===== src/rtl/riscv_pkg.sv =====
// Shared definitions for the fetch front end.
//   XLEN          : datapath / address width
//   NOP_INSTR     : bubble encoding (addi x0,x0,0)
//   fetch_state_e : fetch FSM state encoding
package riscv_pkg;

  localparam int          XLEN      = 32;
  localparam logic [31:0] NOP_INSTR = 32'h0000_0013;

  // FETCH: a request may be issued.
  // WAIT : a live request is outstanding.
  // DROP : a stale request is outstanding and its data must be discarded.
  typedef enum logic [1:0] {
    FETCH = 2'd0,
    WAIT  = 2'd1,
    DROP  = 2'd2
  } fetch_state_e;

endpackage


===== src/rtl/if_id_skid.sv =====
// IF/ID pipeline register with a one-entry skid buffer.
// Ports:
//   clk_i, rst_ni            : clock, asynchronous active-low reset
//   flush_i                  : squash IF/ID to a bubble and empty the skid
//   stall_i                  : hold IF/ID; an arriving word is parked in the skid
//   in_valid_i/in_instr_i/in_pc_i : word delivered by the fetch FSM this cycle
//   full_o                   : skid holds a word
//   instr_o/pc_o/pc_plus4_o/valid_o : IF/ID register contents
module if_id_skid
  import riscv_pkg::*;
#(
  parameter int          XLEN = 32,
  parameter logic [31:0] NOP  = NOP_INSTR
) (
  input  logic            clk_i,
  input  logic            rst_ni,
  input  logic            flush_i,
  input  logic            stall_i,
  input  logic            in_valid_i,
  input  logic [31:0]     in_instr_i,
  input  logic [XLEN-1:0] in_pc_i,
  output logic            full_o,
  output logic [31:0]     instr_o,
  output logic [XLEN-1:0] pc_o,
  output logic [XLEN-1:0] pc_plus4_o,
  output logic            valid_o
);

  logic            skid_valid_q, skid_valid_d;
  logic [31:0]     skid_instr_q, skid_instr_d;
  logic [XLEN-1:0] skid_pc_q,    skid_pc_d;
  logic [31:0]     instr_q,      instr_d;
  logic [XLEN-1:0] pc_q,         pc_d;
  logic [XLEN-1:0] pc_plus4_q,   pc_plus4_d;
  logic            valid_q,      valid_d;

  // The fetch FSM never issues while the skid is full, so a new word and a
  // full skid never coincide; the skid always drains before new data lands.
  always_comb begin
    skid_valid_d = skid_valid_q;
    skid_instr_d = skid_instr_q;
    skid_pc_d    = skid_pc_q;
    instr_d      = instr_q;
    pc_d         = pc_q;
    pc_plus4_d   = pc_plus4_q;
    valid_d      = valid_q;
    if (flush_i) begin
      // Redirect wins over stall: everything fetched so far is wrong-path.
      skid_valid_d = 1'b0;
      valid_d      = 1'b0;
      instr_d      = NOP;
    end else if (stall_i) begin
      if (in_valid_i) begin
        skid_valid_d = 1'b1;
        skid_instr_d = in_instr_i;
        skid_pc_d    = in_pc_i;
      end
    end else if (skid_valid_q) begin
      skid_valid_d = 1'b0;
      instr_d      = skid_instr_q;
      pc_d         = skid_pc_q;
      pc_plus4_d   = skid_pc_q + XLEN'(4);
      valid_d      = 1'b1;
    end else if (in_valid_i) begin
      instr_d    = in_instr_i;
      pc_d       = in_pc_i;
      pc_plus4_d = in_pc_i + XLEN'(4);
      valid_d    = 1'b1;
    end else begin
      valid_d = 1'b0;
      instr_d = NOP;
    end
  end

  always_ff @(posedge clk_i or negedge rst_ni) begin
    if (!rst_ni) begin
      skid_valid_q <= 1'b0;
      skid_instr_q <= NOP;
      skid_pc_q    <= '0;
      instr_q      <= NOP;
      pc_q         <= '0;
      pc_plus4_q   <= XLEN'(4);
      valid_q      <= 1'b0;
    end else begin
      skid_valid_q <= skid_valid_d;
      skid_instr_q <= skid_instr_d;
      skid_pc_q    <= skid_pc_d;
      instr_q      <= instr_d;
      pc_q         <= pc_d;
      pc_plus4_q   <= pc_plus4_d;
      valid_q      <= valid_d;
    end
  end

  assign full_o      = skid_valid_q;
  assign instr_o     = instr_q;
  assign pc_o        = pc_q;
  assign pc_plus4_o  = pc_plus4_q;
  assign valid_o     = valid_q;

endmodule


===== src/rtl/fetch_redirect_unit.sv =====
// Instruction-fetch front end: PC register, single-outstanding imem requests,
// execute-stage redirect handling and the IF/ID register (via if_id_skid).
// Ports:
//   clk, rst_n          : clock, asynchronous active-low reset
//   PCSrc, PCTargetE    : execute redirect request and target
//   StallD              : hold IF/ID
//   imem_req/imem_addr  : fetch request and address (the PC register)
//   imem_gnt            : memory accepts the request
//   imem_rvalid/rdata   : in-order read response
//   InstrD/PCD/PCPlus4D/ValidD : IF/ID register
//   FlushE              : squash ID/EX (mirrors PCSrc)
//   dbg_state_o         : current fetch FSM state
//
// imem handshake: an address transfers on a cycle where imem_req and imem_gnt
// are both high; imem_req is never held waiting on anything but the FSM/skid,
// and exactly one imem_rvalid pulse follows each transfer, at least one cycle
// later.
module fetch_redirect_unit
  import riscv_pkg::*;
#(
  parameter int               XLEN     = riscv_pkg::XLEN,
  parameter logic [XLEN-1:0]  RESET_PC = '0,
  parameter logic [31:0]      NOP      = NOP_INSTR
) (
  input  logic            clk,
  input  logic            rst_n,
  input  logic            PCSrc,
  input  logic [XLEN-1:0] PCTargetE,
  input  logic            StallD,
  output logic            imem_req,
  output logic [XLEN-1:0] imem_addr,
  input  logic            imem_gnt,
  input  logic            imem_rvalid,
  input  logic [31:0]     imem_rdata,
  output logic [31:0]     InstrD,
  output logic [XLEN-1:0] PCD,
  output logic [XLEN-1:0] PCPlus4D,
  output logic            ValidD,
  output logic            FlushE,
  output fetch_state_e    dbg_state_o
);

  fetch_state_e    state_q, state_d;
  logic [XLEN-1:0] pc_q, pc_d;
  logic [XLEN-1:0] inflight_pc_q, inflight_pc_d;
  logic            skid_full;
  logic            accept;
  logic            deliver;
  logic [XLEN-1:0] target_aligned;

  assign target_aligned = {PCTargetE[XLEN-1:2], 2'b00};
  assign accept         = imem_req & imem_gnt;

  // State register, PC and in-flight address.
  always_ff @(posedge clk or negedge rst_n) begin
    if (!rst_n) begin
      state_q       <= FETCH;
      pc_q          <= RESET_PC;
      inflight_pc_q <= RESET_PC;
    end else begin
      state_q       <= state_d;
      pc_q          <= pc_d;
      inflight_pc_q <= inflight_pc_d;
    end
  end

  // Next-state logic. A redirect turns any outstanding request into a stale
  // one; if the response arrives in the redirect cycle itself it is simply
  // not delivered and nothing stale remains.
  always_comb begin
    state_d       = state_q;
    pc_d          = pc_q;
    inflight_pc_d = inflight_pc_q;
    case (state_q)
      FETCH: begin
        if (accept) begin
          inflight_pc_d = pc_q;
          pc_d          = pc_q + XLEN'(4);
          state_d       = PCSrc ? DROP : WAIT;
        end
      end
      WAIT: begin
        if (imem_rvalid) state_d = FETCH;
        else if (PCSrc)  state_d = DROP;
      end
      DROP: begin
        if (imem_rvalid) state_d = FETCH;
      end
      default: state_d = FETCH;
    endcase
    if (PCSrc) pc_d = target_aligned;
  end

  // Outputs. imem_req is gated by rst_n so nothing is requested during reset.
  always_comb begin
    imem_req = rst_n && (state_q == FETCH) && !skid_full;
    deliver  = (state_q == WAIT) && imem_rvalid && !PCSrc;
  end

  assign imem_addr   = pc_q;
  assign FlushE      = PCSrc;
  assign dbg_state_o = state_q;

  if_id_skid #(
    .XLEN (XLEN),
    .NOP  (NOP)
  ) u_if_id (
    .clk_i      (clk),
    .rst_ni     (rst_n),
    .flush_i    (PCSrc),
    .stall_i    (StallD),
    .in_valid_i (deliver),
    .in_instr_i (imem_rdata),
    .in_pc_i    (inflight_pc_q),
    .full_o     (skid_full),
    .instr_o    (InstrD),
    .pc_o       (PCD),
    .pc_plus4_o (PCPlus4D),
    .valid_o    (ValidD)
  );

endmodule


===== config.mk =====
export PLATFORM = ihp-sg13g2
export DESIGN_NAME = fetch_redirect_unit
export DESIGN_NICKNAME = d
export VERILOG_FILES = /design/src/rtl/riscv_pkg.sv /design/src/rtl/if_id_skid.sv /design/src/rtl/fetch_redirect_unit.sv
export SDC_FILE = /design/constraint.sdc
export NUM_CORES = 1
export LEC_CHECK = 0
export BUFFER_PORTS_ARGS = -buffer_cell sg13g2_buf_2
export CAP_MARGIN = 20
export CORE_UTILIZATION = 56
export CTS_CLUSTER_SIZE = 8
export DETAILED_ROUTE_END_ITERATION = 10
export PLACE_DENSITY = 0.88
export SLEW_MARGIN = 25
export SYNTH_ARGS = -nofsm -noshare
export SYNTH_HDL_FRONTEND = slang
export SYNTH_SLANG_ARGS = --single-unit

===== constraint.sdc =====
create_clock -name clk -period 1.5 [get_ports clk]
set_input_delay 0.3 -clock clk [delete_from_list [all_inputs] [get_ports clk]]
set_output_delay 0.3 -clock clk [all_outputs]
set_load 0.01 [all_outputs]

==> qor.yml, run 1 <==
sta:
  period_share_pct: 97.2
  max_freq_mhz: 686
  worst_slew_margin_rel_pct: 89.2
  timing.final.max_slew_violations: 0
  tightest_slew_ns: 0.271
  grt_setup_unrepaired: "true"
  final-setup-viol-count: 0
  layout_min_cycle_time_ns: 1.46
  number_of_max_fanout_violations_in_the_final_report: 0
  finalClockSkew_ns: 0.0119
  report.final.hold_viol_count: 0
  whs_ns: 0.148
placed_design:
  dp.final_hpwl_mm: 29.7
  port-buffer-count: 194
  dp.cells: 1256
  final_wtd_congestion: 0.552
grt:
  first_global_vias: 8508
  globalRouteOverflowTotal: 0
  grt_first_pass_wirelength_mm: 58.6
  grt.total_usage_pct: 10.2
  grt_max_degree: 9
  antenna_violations_before_repair: 0
drt:
  route.layer.metal2.wl_mm: 19.6
  postRouteWirelength_mm: 37.9
  drt_pre_antenna_iters: 5
  final_antenna_net_count: 0
  route.detailed.drc: 0
  avgRoutedWirePerCell_um: 29.3
  metal4WireLength_um: 899
  via_per_inst: 6.24
  iter_0_drt_violations: 450
  dr_total_vias: 8078
  sum_of_metal3_wire_segment_lengths_after_detailed_routing_mm: 17.4
synthesis:
  synth.top_cells.by_area: "sg13g2_dfrbpq_1 (56%), sg13g2_mux2_1 (13%), sg13g2_o21ai_1 (4.5%), sg13g2_nand2_1 (4.1%), sg13g2_a22oi_1 (2.5%)"
  synth-seq-cells: 218
  synth.avg_cell_area_um2: 19.5
  synthesis.area_um2: 19000
  synth_largest_area_cell: "sg13g2_dfrbpq_1"
  count_of_synthesis_stage_warnings_from_yosys: 1
  synthesis.instances: 978
  synth.yosys.seq_area_share_pct: 56.1
  synth_largest_type_area_fraction_pct: 56.1
  netlist-cell-type-count: 36
floorplanning:
  i_o_pin_total: 203
  nWellTaps: 0
  die_area_um2: 48100
  floorplan.die.height_um: 219
  floorplan.initialDensity_pct: 57.1
  placeable_area_um2: 33400
  fp-row-count: 48
  die_w_um: 219
final_layout:
  postLayoutCoreUtil_pct: 69.1
  final_common_cell: "sg13g2_buf_2"
  post_route_cells_drive_above_1_share_pct: 23.5
  register_area_um2: 10700
  nNetsFinal: 1365
  most-common-layout-cells: "sg13g2_buf_2 (218), sg13g2_dfrbpq_1 (217), sg13g2_mux2_1 (133), sg13g2_buf_1 (120), sg13g2_nand2_1 (106)"
  n_antenna_cell: 0
  area_delta_synth_final_pct: 21.1
  multiInputGateArea_um2: 7240
  n_fill_cell: 1477
  final_cell_count_no_fill: 1294
clock_tree:
  cts-root-buf: "sg13g2_buf_8"
  number_of_h_tree_branching_levels: 2
  cts.reportedPaths.clkPinSlew_ns: 0.03
  cts-hold-fix-buffers: 0
  cts.path.max_buffers: 3
  cts_tree: "done"
  worst_skew_pair.late_latency_ns: 0.30
  tritoncts_num_sinks: 218
  numCtsBuffers: 33
setup_path:
  critical_path_buf_inv_count: 4
  path_delay_family: "buffers and inverters"
  crit_slowest_cell: "sg13g2_dfrbpq_2"
  timing.setup.critical_path_class: "register to register"
  cpMostUsedCell: "sg13g2_buf_4"
  worstPathMaxFanout: 8
  cell_by_cell_trace_of_the_critical_path: "buf_4 > buf_4 > and3_1 > a21o_1 > nand4_1 > buf_4 > buf_2 > nor3_2 > xor2_1 > o21ai_1"
  worstSetupStartpointType: "register"
  worst_ep_arrival_ns: 1.64
  critical_path.endpoint_type: "register"
  cp_data_required_time_ns: 1.69
  timing.critical_path.slowest_cell_delay_ns: 0.22
power:
  power_per_unit_of_standard_cell_area_nw_per_um2: 741
  share_clk_of_total_power_pct: 27.2
  leakagePower_nw: 821
  combinationalPowerShare_pct: 13.4
  max-vdd-ir-drop_mv: 10.1
  p_int_mw: 13.8
  sequentialPowerShare_pct: 59.4
  switchingPower_mw: 3.33
  switching_share_pct: 19.5
min_path:
  worst_hold_path_type: "input pin to register"
run:
  maxCapViolCount: 0
outcome:
  run_status: "completed"
routing by layer:
layer   vias to the layer above  share of wire [%]  global-route usage (%)
Metal3                      165                 46                    16.8
Metal5                        -                  0                       0
Metal1                     4175                  -                       -
Metal2                     3738                 52                    24.8
Metal4                        0                2.4                   0.183
timing repair:
action                     CTS  global route
setup buffers                0             4
pin swaps                    0             7
resized for setup            1            15
setup endpoints to repair    8            28
kinds of logic (layout without fill, tap and decap cells):
| logic type | Yosys count | in the layout | share of synthesized area (%) |
|---|---|---|---|
| flops | 218 | 218 | 56.1 |
| other cells | 1 | 6 | 0.0381 |
| mux | 136 | 136 | 13.0 |
| xor+xnor | 41 | 41 | 3.13 |
| buf+inv | 140 | 451 | 5.87 |
| compound gates | 182 | 182 | 9.30 |
| simple gates | 260 | 260 | 12.6 |
synth_stat cells:
master           number
sg13g2_dfrbpq_1     218
sg13g2_mux2_1       135
sg13g2_nand2_1      107
sg13g2_o21ai_1       95
sg13g2_inv_1         53
sg13g2_a22oi_1       44
sg13g2_buf_1         41
sg13g2_buf_2         35
sg13g2_a21oi_1       33
sg13g2_nand3_1       24
sg13g2_nor2b_1       22
sg13g2_xnor2_1       21
sg13g2_xor2_1        20
sg13g2_nand4_1       17
sg13g2_and2_1        15
sg13g2_nor2_1        15
sg13g2_nand2b_1      10
sg13g2_nor3_1         9
sg13g2_a21o_1         8
sg13g2_nor3_2         8
sg13g2_buf_8          6
sg13g2_and4_1         5
sg13g2_buf_4          5
sg13g2_nor4_2         5
sg13g2_or4_1          5
sg13g2_and3_1         4
sg13g2_and3_2         3
sg13g2_nand3b_1       3
sg13g2_a221oi_1       2
sg13g2_nor2_2         2
sg13g2_nor4_1         2
sg13g2_or2_1          2
sg13g2_and2_2         1
sg13g2_mux2_2         1
sg13g2_or3_1          1
sg13g2_tielo          1
registers in the layout, summed over array words and instances (netlist names):
name                  count
u_if_id.full_o            1
inflight_pc_q            30
u_if_id.instr_o          32
u_if_id.skid_instr_q     32
u_if_id.valid_o           1
u_if_id.pc_o             30
dbg_state_o               2
imem_addr                30
u_if_id.pc_plus4_o       30
u_if_id.skid_pc_q        30
layout make-up:
type / instances / area share, %
multi-input combinational: 619 / 31.4
inverter: 53 / 1.25
tie: 6 / 0.189
clock buffer: 34 / 6.22
sequential: 218 / 46.4
timing repair buffer: 364 / 14.6
power by group through the flow:
stage	logic [mW]	clock network (mW)	registers, mW
6_report	2.29	4.64	10.2
5_1_grt	2.52	4.89	10.3
4_1_cts	2.30	4.68	10.2
3_5_place_dp	2.28	0	10.2
3_3_place_gp	2.21	0	10.2
2_1_floorplan	1.20	0	10.1
per-stage QoR:
stage | worst slack, ns | TNS [ns] | total power, mW | cell area, µm²
3_3_place_gp | 0.0558 | 0 | 12.4 | 21500
5_1_grt | -0.0452 | -0.125 | 17.7 | 23000
2_1_floorplan | 0.184 | 0 | 11.3 | 19100
4_1_cts | 0.00153 | 0 | 17.1 | 23000
3_5_place_dp | -0.0234 | -0.0475 | 12.5 | 21500
6_report | 0.0415 | 0 | 17.1 | 23000
worst paths after layout:
check / startpoint / to / slack (ns) / cells past startpoint
max: u_if_id.full_o / u_if_id.pc_plus4_o[27] / 0.04 / 10
min reg2reg: u_if_id.pc_plus4_o[7] / u_if_id.pc_plus4_o[7] / 0.28 / 2
max in group asynchronous: rst_n / u_if_id.pc_o[20] / 0.43 / 5
min in group asynchronous: rst_n / imem_addr[14] / 0.36 / 2
max reg2reg: u_if_id.full_o / u_if_id.pc_plus4_o[27] / 0.04 / 10
min: imem_rdata[4] / u_if_id.skid_instr_q[4] / 0.15 / 2
No activity file was read; power rests on OpenSTA's default activity.
==> run 2, diff against run 1 <==
- CORE_UTILIZATION: 56 -> 51
- PLACE_DENSITY: 0.88 -> 0.85
- clock period: 1.5 -> 1.31 ns (I/O delays scaled with it)
==> qor.yml, run 2 (synthesized netlist as in run 1, its figures left out) <==
outcome:
  run_status: "finished, violations left"
  violations: "setup timing"
floorplanning:
  fp-row-count: 50
  floorplan.die.height_um: 228
  nWellTaps: 0
  i_o_pin_total: 203
  placeable_area_um2: 36400
  floorplan.initialDensity_pct: 52.3
  die_w_um: 228
  die_area_um2: 52100
final_layout:
  n_antenna_cell: 0
  final_common_cell: "sg13g2_buf_2"
  post_route_cells_drive_above_1_share_pct: 25.6
  postLayoutCoreUtil_pct: 66.0
  most-common-layout-cells: "sg13g2_buf_2 (229), sg13g2_dfrbpq_1 (217), sg13g2_buf_1 (170), sg13g2_mux2_1 (135), sg13g2_nand2_1 (102)"
  area_delta_synth_final_pct: 26.2
  nNetsFinal: 1446
  postLayoutCellArea_um2: 24000
sta:
  period_share_pct: 109
  layout_min_cycle_time_ns: 1.43
  max_freq_mhz: 698
  report.final.hold_viol_count: 0
  number_of_max_fanout_violations_in_the_final_report: 0
  worst_slew_margin_rel_pct: 89.7
  timing.final.ws_setup_ns: -0.123
  final-setup-viol-count: 43
  tightest_slew_ns: 0.259
  timing.final.max_slew_violations: 0
  grt_setup_unrepaired: "true"
  finalClockSkew_ns: 0.0105
power:
  leakagePower_nw: 964
  power_per_unit_of_standard_cell_area_nw_per_um2: 824
  max-vdd-ir-drop_mv: 14.1
  overall_power_mw: 19.8
setup_path:
  setup_slack_of_the_worst_register_to_register_path_ns: -0.12
  worstPathMaxFanout: 8
  logic_depth_of_the_worst_register_to_register_path: 10
  cell_by_cell_trace_of_the_critical_path: "buf_8 > buf_8 > nand2b_1 > o21ai_1 > buf_1 > nand4_1 > buf_4 > nor4_2 > xnor2_1 > o21ai_1"
  critical_path.endpoint_type: "register"
  worstSetupStartpointType: "register"
  timing.setup.critical_path_class: "register to register"
  reg2reg_from: "u_if_id.full_o"
  crit_slowest_cell: "sg13g2_dfrbpq_2"
  timing.rr.end: "u_if_id.pc_plus4_o[29]"
  cp_data_required_time_ns: 1.48
  worst_ep_arrival_ns: 1.61
  timing.critical_path.slowest_cell_delay_ns: 0.21
placed_design:
  dp.final_hpwl_mm: 31.1
  dpl_cell_area_um2: 22000
  port-buffer-count: 194
  final_wtd_congestion: 0.538
grt:
  grt.total_usage_pct: 9.95
  first_global_vias: 8678
  grt_first_pass_wirelength_mm: 61.2
  globalRouteOverflowTotal: 0
  grt_max_degree: 9
  antenna_violations_before_repair: 0
drt:
  avgRoutedWirePerCell_um: 29.2
  iter_0_drt_violations: 387
  route.detailed.drc: 0
  postRouteWirelength_mm: 40.1
  via_per_inst: 6.10
  drt_pre_antenna_iters: 5
  dr_total_vias: 8383
  final_antenna_net_count: 0
run:
  maxCapViolCount: 0
clock_tree:
  numCtsBuffers: 33
  cts-root-buf: "sg13g2_buf_8"
  cts.path.max_buffers: 3
  number_of_h_tree_branching_levels: 2
  worst_skew_pair.late_latency_ns: 0.30
  cts.reportedPaths.clkPinSlew_ns: 0.03
  cts_tree: "done"
  tritoncts_num_sinks: 218
min_path:
  worst_hold_path_type: "input pin to register"
  worst_hold_start: "imem_rdata[1]"
  hold_path_depth: 2
  min_to: "u_if_id.skid_instr_q[1]"
## run 2: changes by cell type in the layout (fill, tap and decap cells not counted), sizes merged
cell	delta
buf	+81
## run 2: where the power goes
group / internal [mW] / switching [mW]
combinational: 1.46 / 1.44
clock: 3.48 / 1.87
sequential: 10.9 / 0.603
total: 15.9 / 3.92
## run 2: cell type report
type                            count  area (µm²)
Multi-Input combinational cell    619        7340
Tie cell                            6        43.5
Inverter                           53         288
Timing Repair Buffer              445        4240
Sequential cell                   218       10700
Fill cell                        1678       12400
Clock buffer                       34        1430
## run 2: repair_timing
item,in CTS,in global routing
gates cloned,0,0
setup buffers,20,11
setup endpoints to repair,83,68
resized for setup,19,37
pin swaps,30,31
hold buffers,0,0
## run 2: worst max path at each step
stage | from | endpoint | slack, ns | cells after the start
5_1_grt | u_if_id.full_o | u_if_id.pc_plus4_o[29] | -0.22 | 10
6_report | u_if_id.full_o | u_if_id.pc_plus4_o[29] | -0.12 | 10
3_3_place_gp | u_if_id.full_o | u_if_id.instr_o[27] | -0.1 | 7
4_1_cts | u_if_id.full_o | u_if_id.pc_plus4_o[23] | -0.09 | 9
3_5_place_dp | u_if_id.full_o | u_if_id.instr_o[28] | -0.15 | 7
2_1_floorplan | imem_addr[8] | imem_addr[31] | 0.0002 | 8
## run 2: critical path: cells and delay by family, from the launching register on
kind | cells | cell delay, ns
AND/OR/NAND/NOR | 3 | 0.37
XOR/XNOR | 1 | 0.11
AO/OA/AOI/OAI | 2 | 0.22
buffers and inverters | 4 | 0.38
flip-flops | 1 | 0.21
## run 2: per-layer routing
| metal | vias up | global-route usage (%) | wire length (µm) |
|---|---|---|---|
| Metal1 | 4332 | - | - |
| Metal2 | 3874 | 24.1 | 21000 |
| Metal3 | 177 | 16.3 | 18300 |
| Metal4 | 0 | 0.143 | 898 |
| Metal5 | - | 0 | 0 |
## run 2: per-stage QoR
| step | setup WS (ns) | instances | hold WS (ns) | TNS [ns] |
|---|---|---|---|---|
| 2_1_floorplan | 0.000224 | 983 | 0.270 | 0 |
| 3_3_place_gp | -0.0969 | 1311 | 0.273 | -2.12 |
| 3_5_place_dp | -0.149 | 1311 | 0.277 | -5.34 |
| 4_1_cts | -0.0926 | 1364 | 0.0947 | -0.916 |
| 5_1_grt | -0.216 | 1375 | 0.0876 | -7.12 |
| 6_report | -0.123 | 1375 | 0.110 | -2.84 |
==> run 3, diff against run 2 <==
- RECOVER_POWER: not set -> 50
==> qor.yml, run 3 (synthesized netlist as in run 1, its figures left out) <==
clock_tree:
  cts.path.max_buffers: 3
  cts.reportedPaths.clkPinSlew_ns: 0.03
  cts-root-buf: "sg13g2_buf_8"
  worst_skew_pair.late_latency_ns: 0.30
  tritoncts_num_sinks: 218
  cts-hold-fix-buffers: 0
  numCtsBuffers: 33
  number_of_h_tree_branching_levels: 2
  cts_tree: "done"
final_layout:
  nNetsFinal: 1446
  final_cell_count_no_fill: 1375
  most-common-layout-cells: "sg13g2_buf_2 (221), sg13g2_dfrbpq_1 (217), sg13g2_buf_1 (179), sg13g2_mux2_1 (135), sg13g2_nand2_1 (102)"
  postLayoutCoreUtil_pct: 66.0
  n_fill_cell: 1684
  area_delta_synth_final_pct: 26.1
  final_common_cell: "sg13g2_buf_2"
  n_antenna_cell: 0
  post_route_cells_drive_above_1_share_pct: 24.9
power:
  power_per_unit_of_standard_cell_area_nw_per_um2: 825
  overall_power_mw: 19.8
  max-vdd-ir-drop_mv: 14.1
  leakagePower_nw: 964
sta:
  final-setup-viol-count: 51
  worst_slew_margin_rel_pct: 89.1
  layout_min_cycle_time_ns: 1.43
  whs_ns: 0.112
  period_share_pct: 109
  report.final.hold_viol_count: 0
  number_of_max_fanout_violations_in_the_final_report: 0
  timing.final.ws_setup_ns: -0.123
  finalClockSkew_ns: 0.0106
  timing.final.max_slew_violations: 0
  max_freq_mhz: 698
  tightest_slew_ns: 0.273
  grt_setup_unrepaired: "true"
placed_design:
  dp.final_hpwl_mm: 31.1
  port-buffer-count: 194
  dp.cells: 1311
  final_wtd_congestion: 0.538
floorplanning:
  die_w_um: 228
  nWellTaps: 0
  floorplan.initialDensity_pct: 52.3
  die_area_um2: 52100
  placeable_area_um2: 36400
  fp-row-count: 50
  floorplan.die.height_um: 228
  i_o_pin_total: 203
drt:
  via_per_inst: 6.10
  dr_total_vias: 8381
  drt_pre_antenna_iters: 4
  route.detailed.drc: 0
  route.layer.metal2.wl_mm: 20.9
  sum_of_metal3_wire_segment_lengths_after_detailed_routing_mm: 18.3
  postRouteWirelength_mm: 40.2
  avgRoutedWirePerCell_um: 29.2
  metal4WireLength_um: 915
  iter_0_drt_violations: 386
  final_antenna_net_count: 0
setup_path:
  timing.setup.critical_path_class: "register to register"
  critPathCapture: "u_if_id.pc_plus4_o[29]"
  reg2reg_from: "u_if_id.full_o"
  worstPathMaxFanout: 8
  logic_depth_of_the_worst_register_to_register_path: 10
  critPathLaunch: "u_if_id.full_o"
  setup_slack_of_the_worst_register_to_register_path_ns: -0.12
  cp_data_required_time_ns: 1.48
  worst_ep_arrival_ns: 1.61
  critical_path.endpoint_type: "register"
  timing.rr.end: "u_if_id.pc_plus4_o[29]"
  worstSetupStartpointType: "register"
outcome:
  run_status: "finished, violations left"
  violations: "setup timing"
run:
  maxCapViolCount: 0
grt:
  grt.total_usage_pct: 9.95
  first_global_vias: 8678
  globalRouteOverflowTotal: 0
  grt_max_degree: 9
  grt_first_pass_wirelength_mm: 61.2
  antenna_violations_before_repair: 0
min_path:
  worst_hold_start: "imem_rdata[1]"
  worst_hold_path_type: "input pin to register"
==> run 3: cell types whose count changed in the layout (fill, tap and decap cells not counted) <==
cell          change
sg13g2_buf_2      -8
sg13g2_buf_8      -1
sg13g2_buf_1      +9
==> run 3: layout make-up <==
class	instances	area, µm²	area share, %
Tie cell	6	43.5	0.182
Multi-Input combinational cell	619	7340	30.6
Inverter	53	288	1.20
Sequential cell	218	10700	44.5
Clock buffer	34	1430	5.97
Timing Repair Buffer	445	4210	17.5
==> run 3: worst max-delay path, cell delays in order, from the launching register on <==
cell and delay (ns):
sg13g2_dfrbpq_2 0.21, sg13g2_buf_8 0.10, sg13g2_buf_8 0.07, sg13g2_nand2b_1 0.10
sg13g2_o21ai_1 0.12, sg13g2_buf_1 0.09, sg13g2_nand4_1 0.09, sg13g2_buf_4 0.12
sg13g2_nor4_2 0.18, sg13g2_xnor2_1 0.11, sg13g2_o21ai_1 0.10
==> run 3: where the power goes <==
group	total [mW]	switching (mW)	internal [mW]
Sequential	11.5	0.604	10.9
Combinational	2.90	1.44	1.46
Clock	5.35	1.87	3.48
Total	19.8	3.92	15.9
==> run 3: worst min-delay path by stage <==
stage	depth (start not counted)	to	slack, ns
final	2	u_if_id.skid_instr_q[1]	0.11
after global routing	2	u_if_id.skid_instr_q[1]	0.09
after CTS	2	u_if_id.skid_instr_q[1]	0.09
after detailed placement	2	u_if_id.pc_plus4_o[28]	0.28
after global placement	2	u_if_id.pc_o[18]	0.27
after floorplan	2	inflight_pc_q[22]	0.27
==> run 3: through the flow <==
step	instance area [µm²]	worst slack, ns	setup TNS [ns]
2_1_floorplan	19100	0.000224	0
3_3_place_gp	22000	-0.0969	-2.12
3_5_place_dp	22000	-0.149	-5.34
4_1_cts	23700	-0.0926	-0.916
5_1_grt	24000	-0.216	-9.75
6_report	24000	-0.123	-2.87
==> run 3: timing repair <==
action                     in CTS  in global routing
setup buffers                  20                 11
setup endpoints to repair      83                 68
gates resized for setup        19                 37
pin swaps                      30                 31
==> run 3: per-layer routing <==
layer,GRT usage [%],share of wire (%)
Metal4,0.143,2.3
Metal5,0,0
Metal2,24.1,52
Metal3,16.3,46
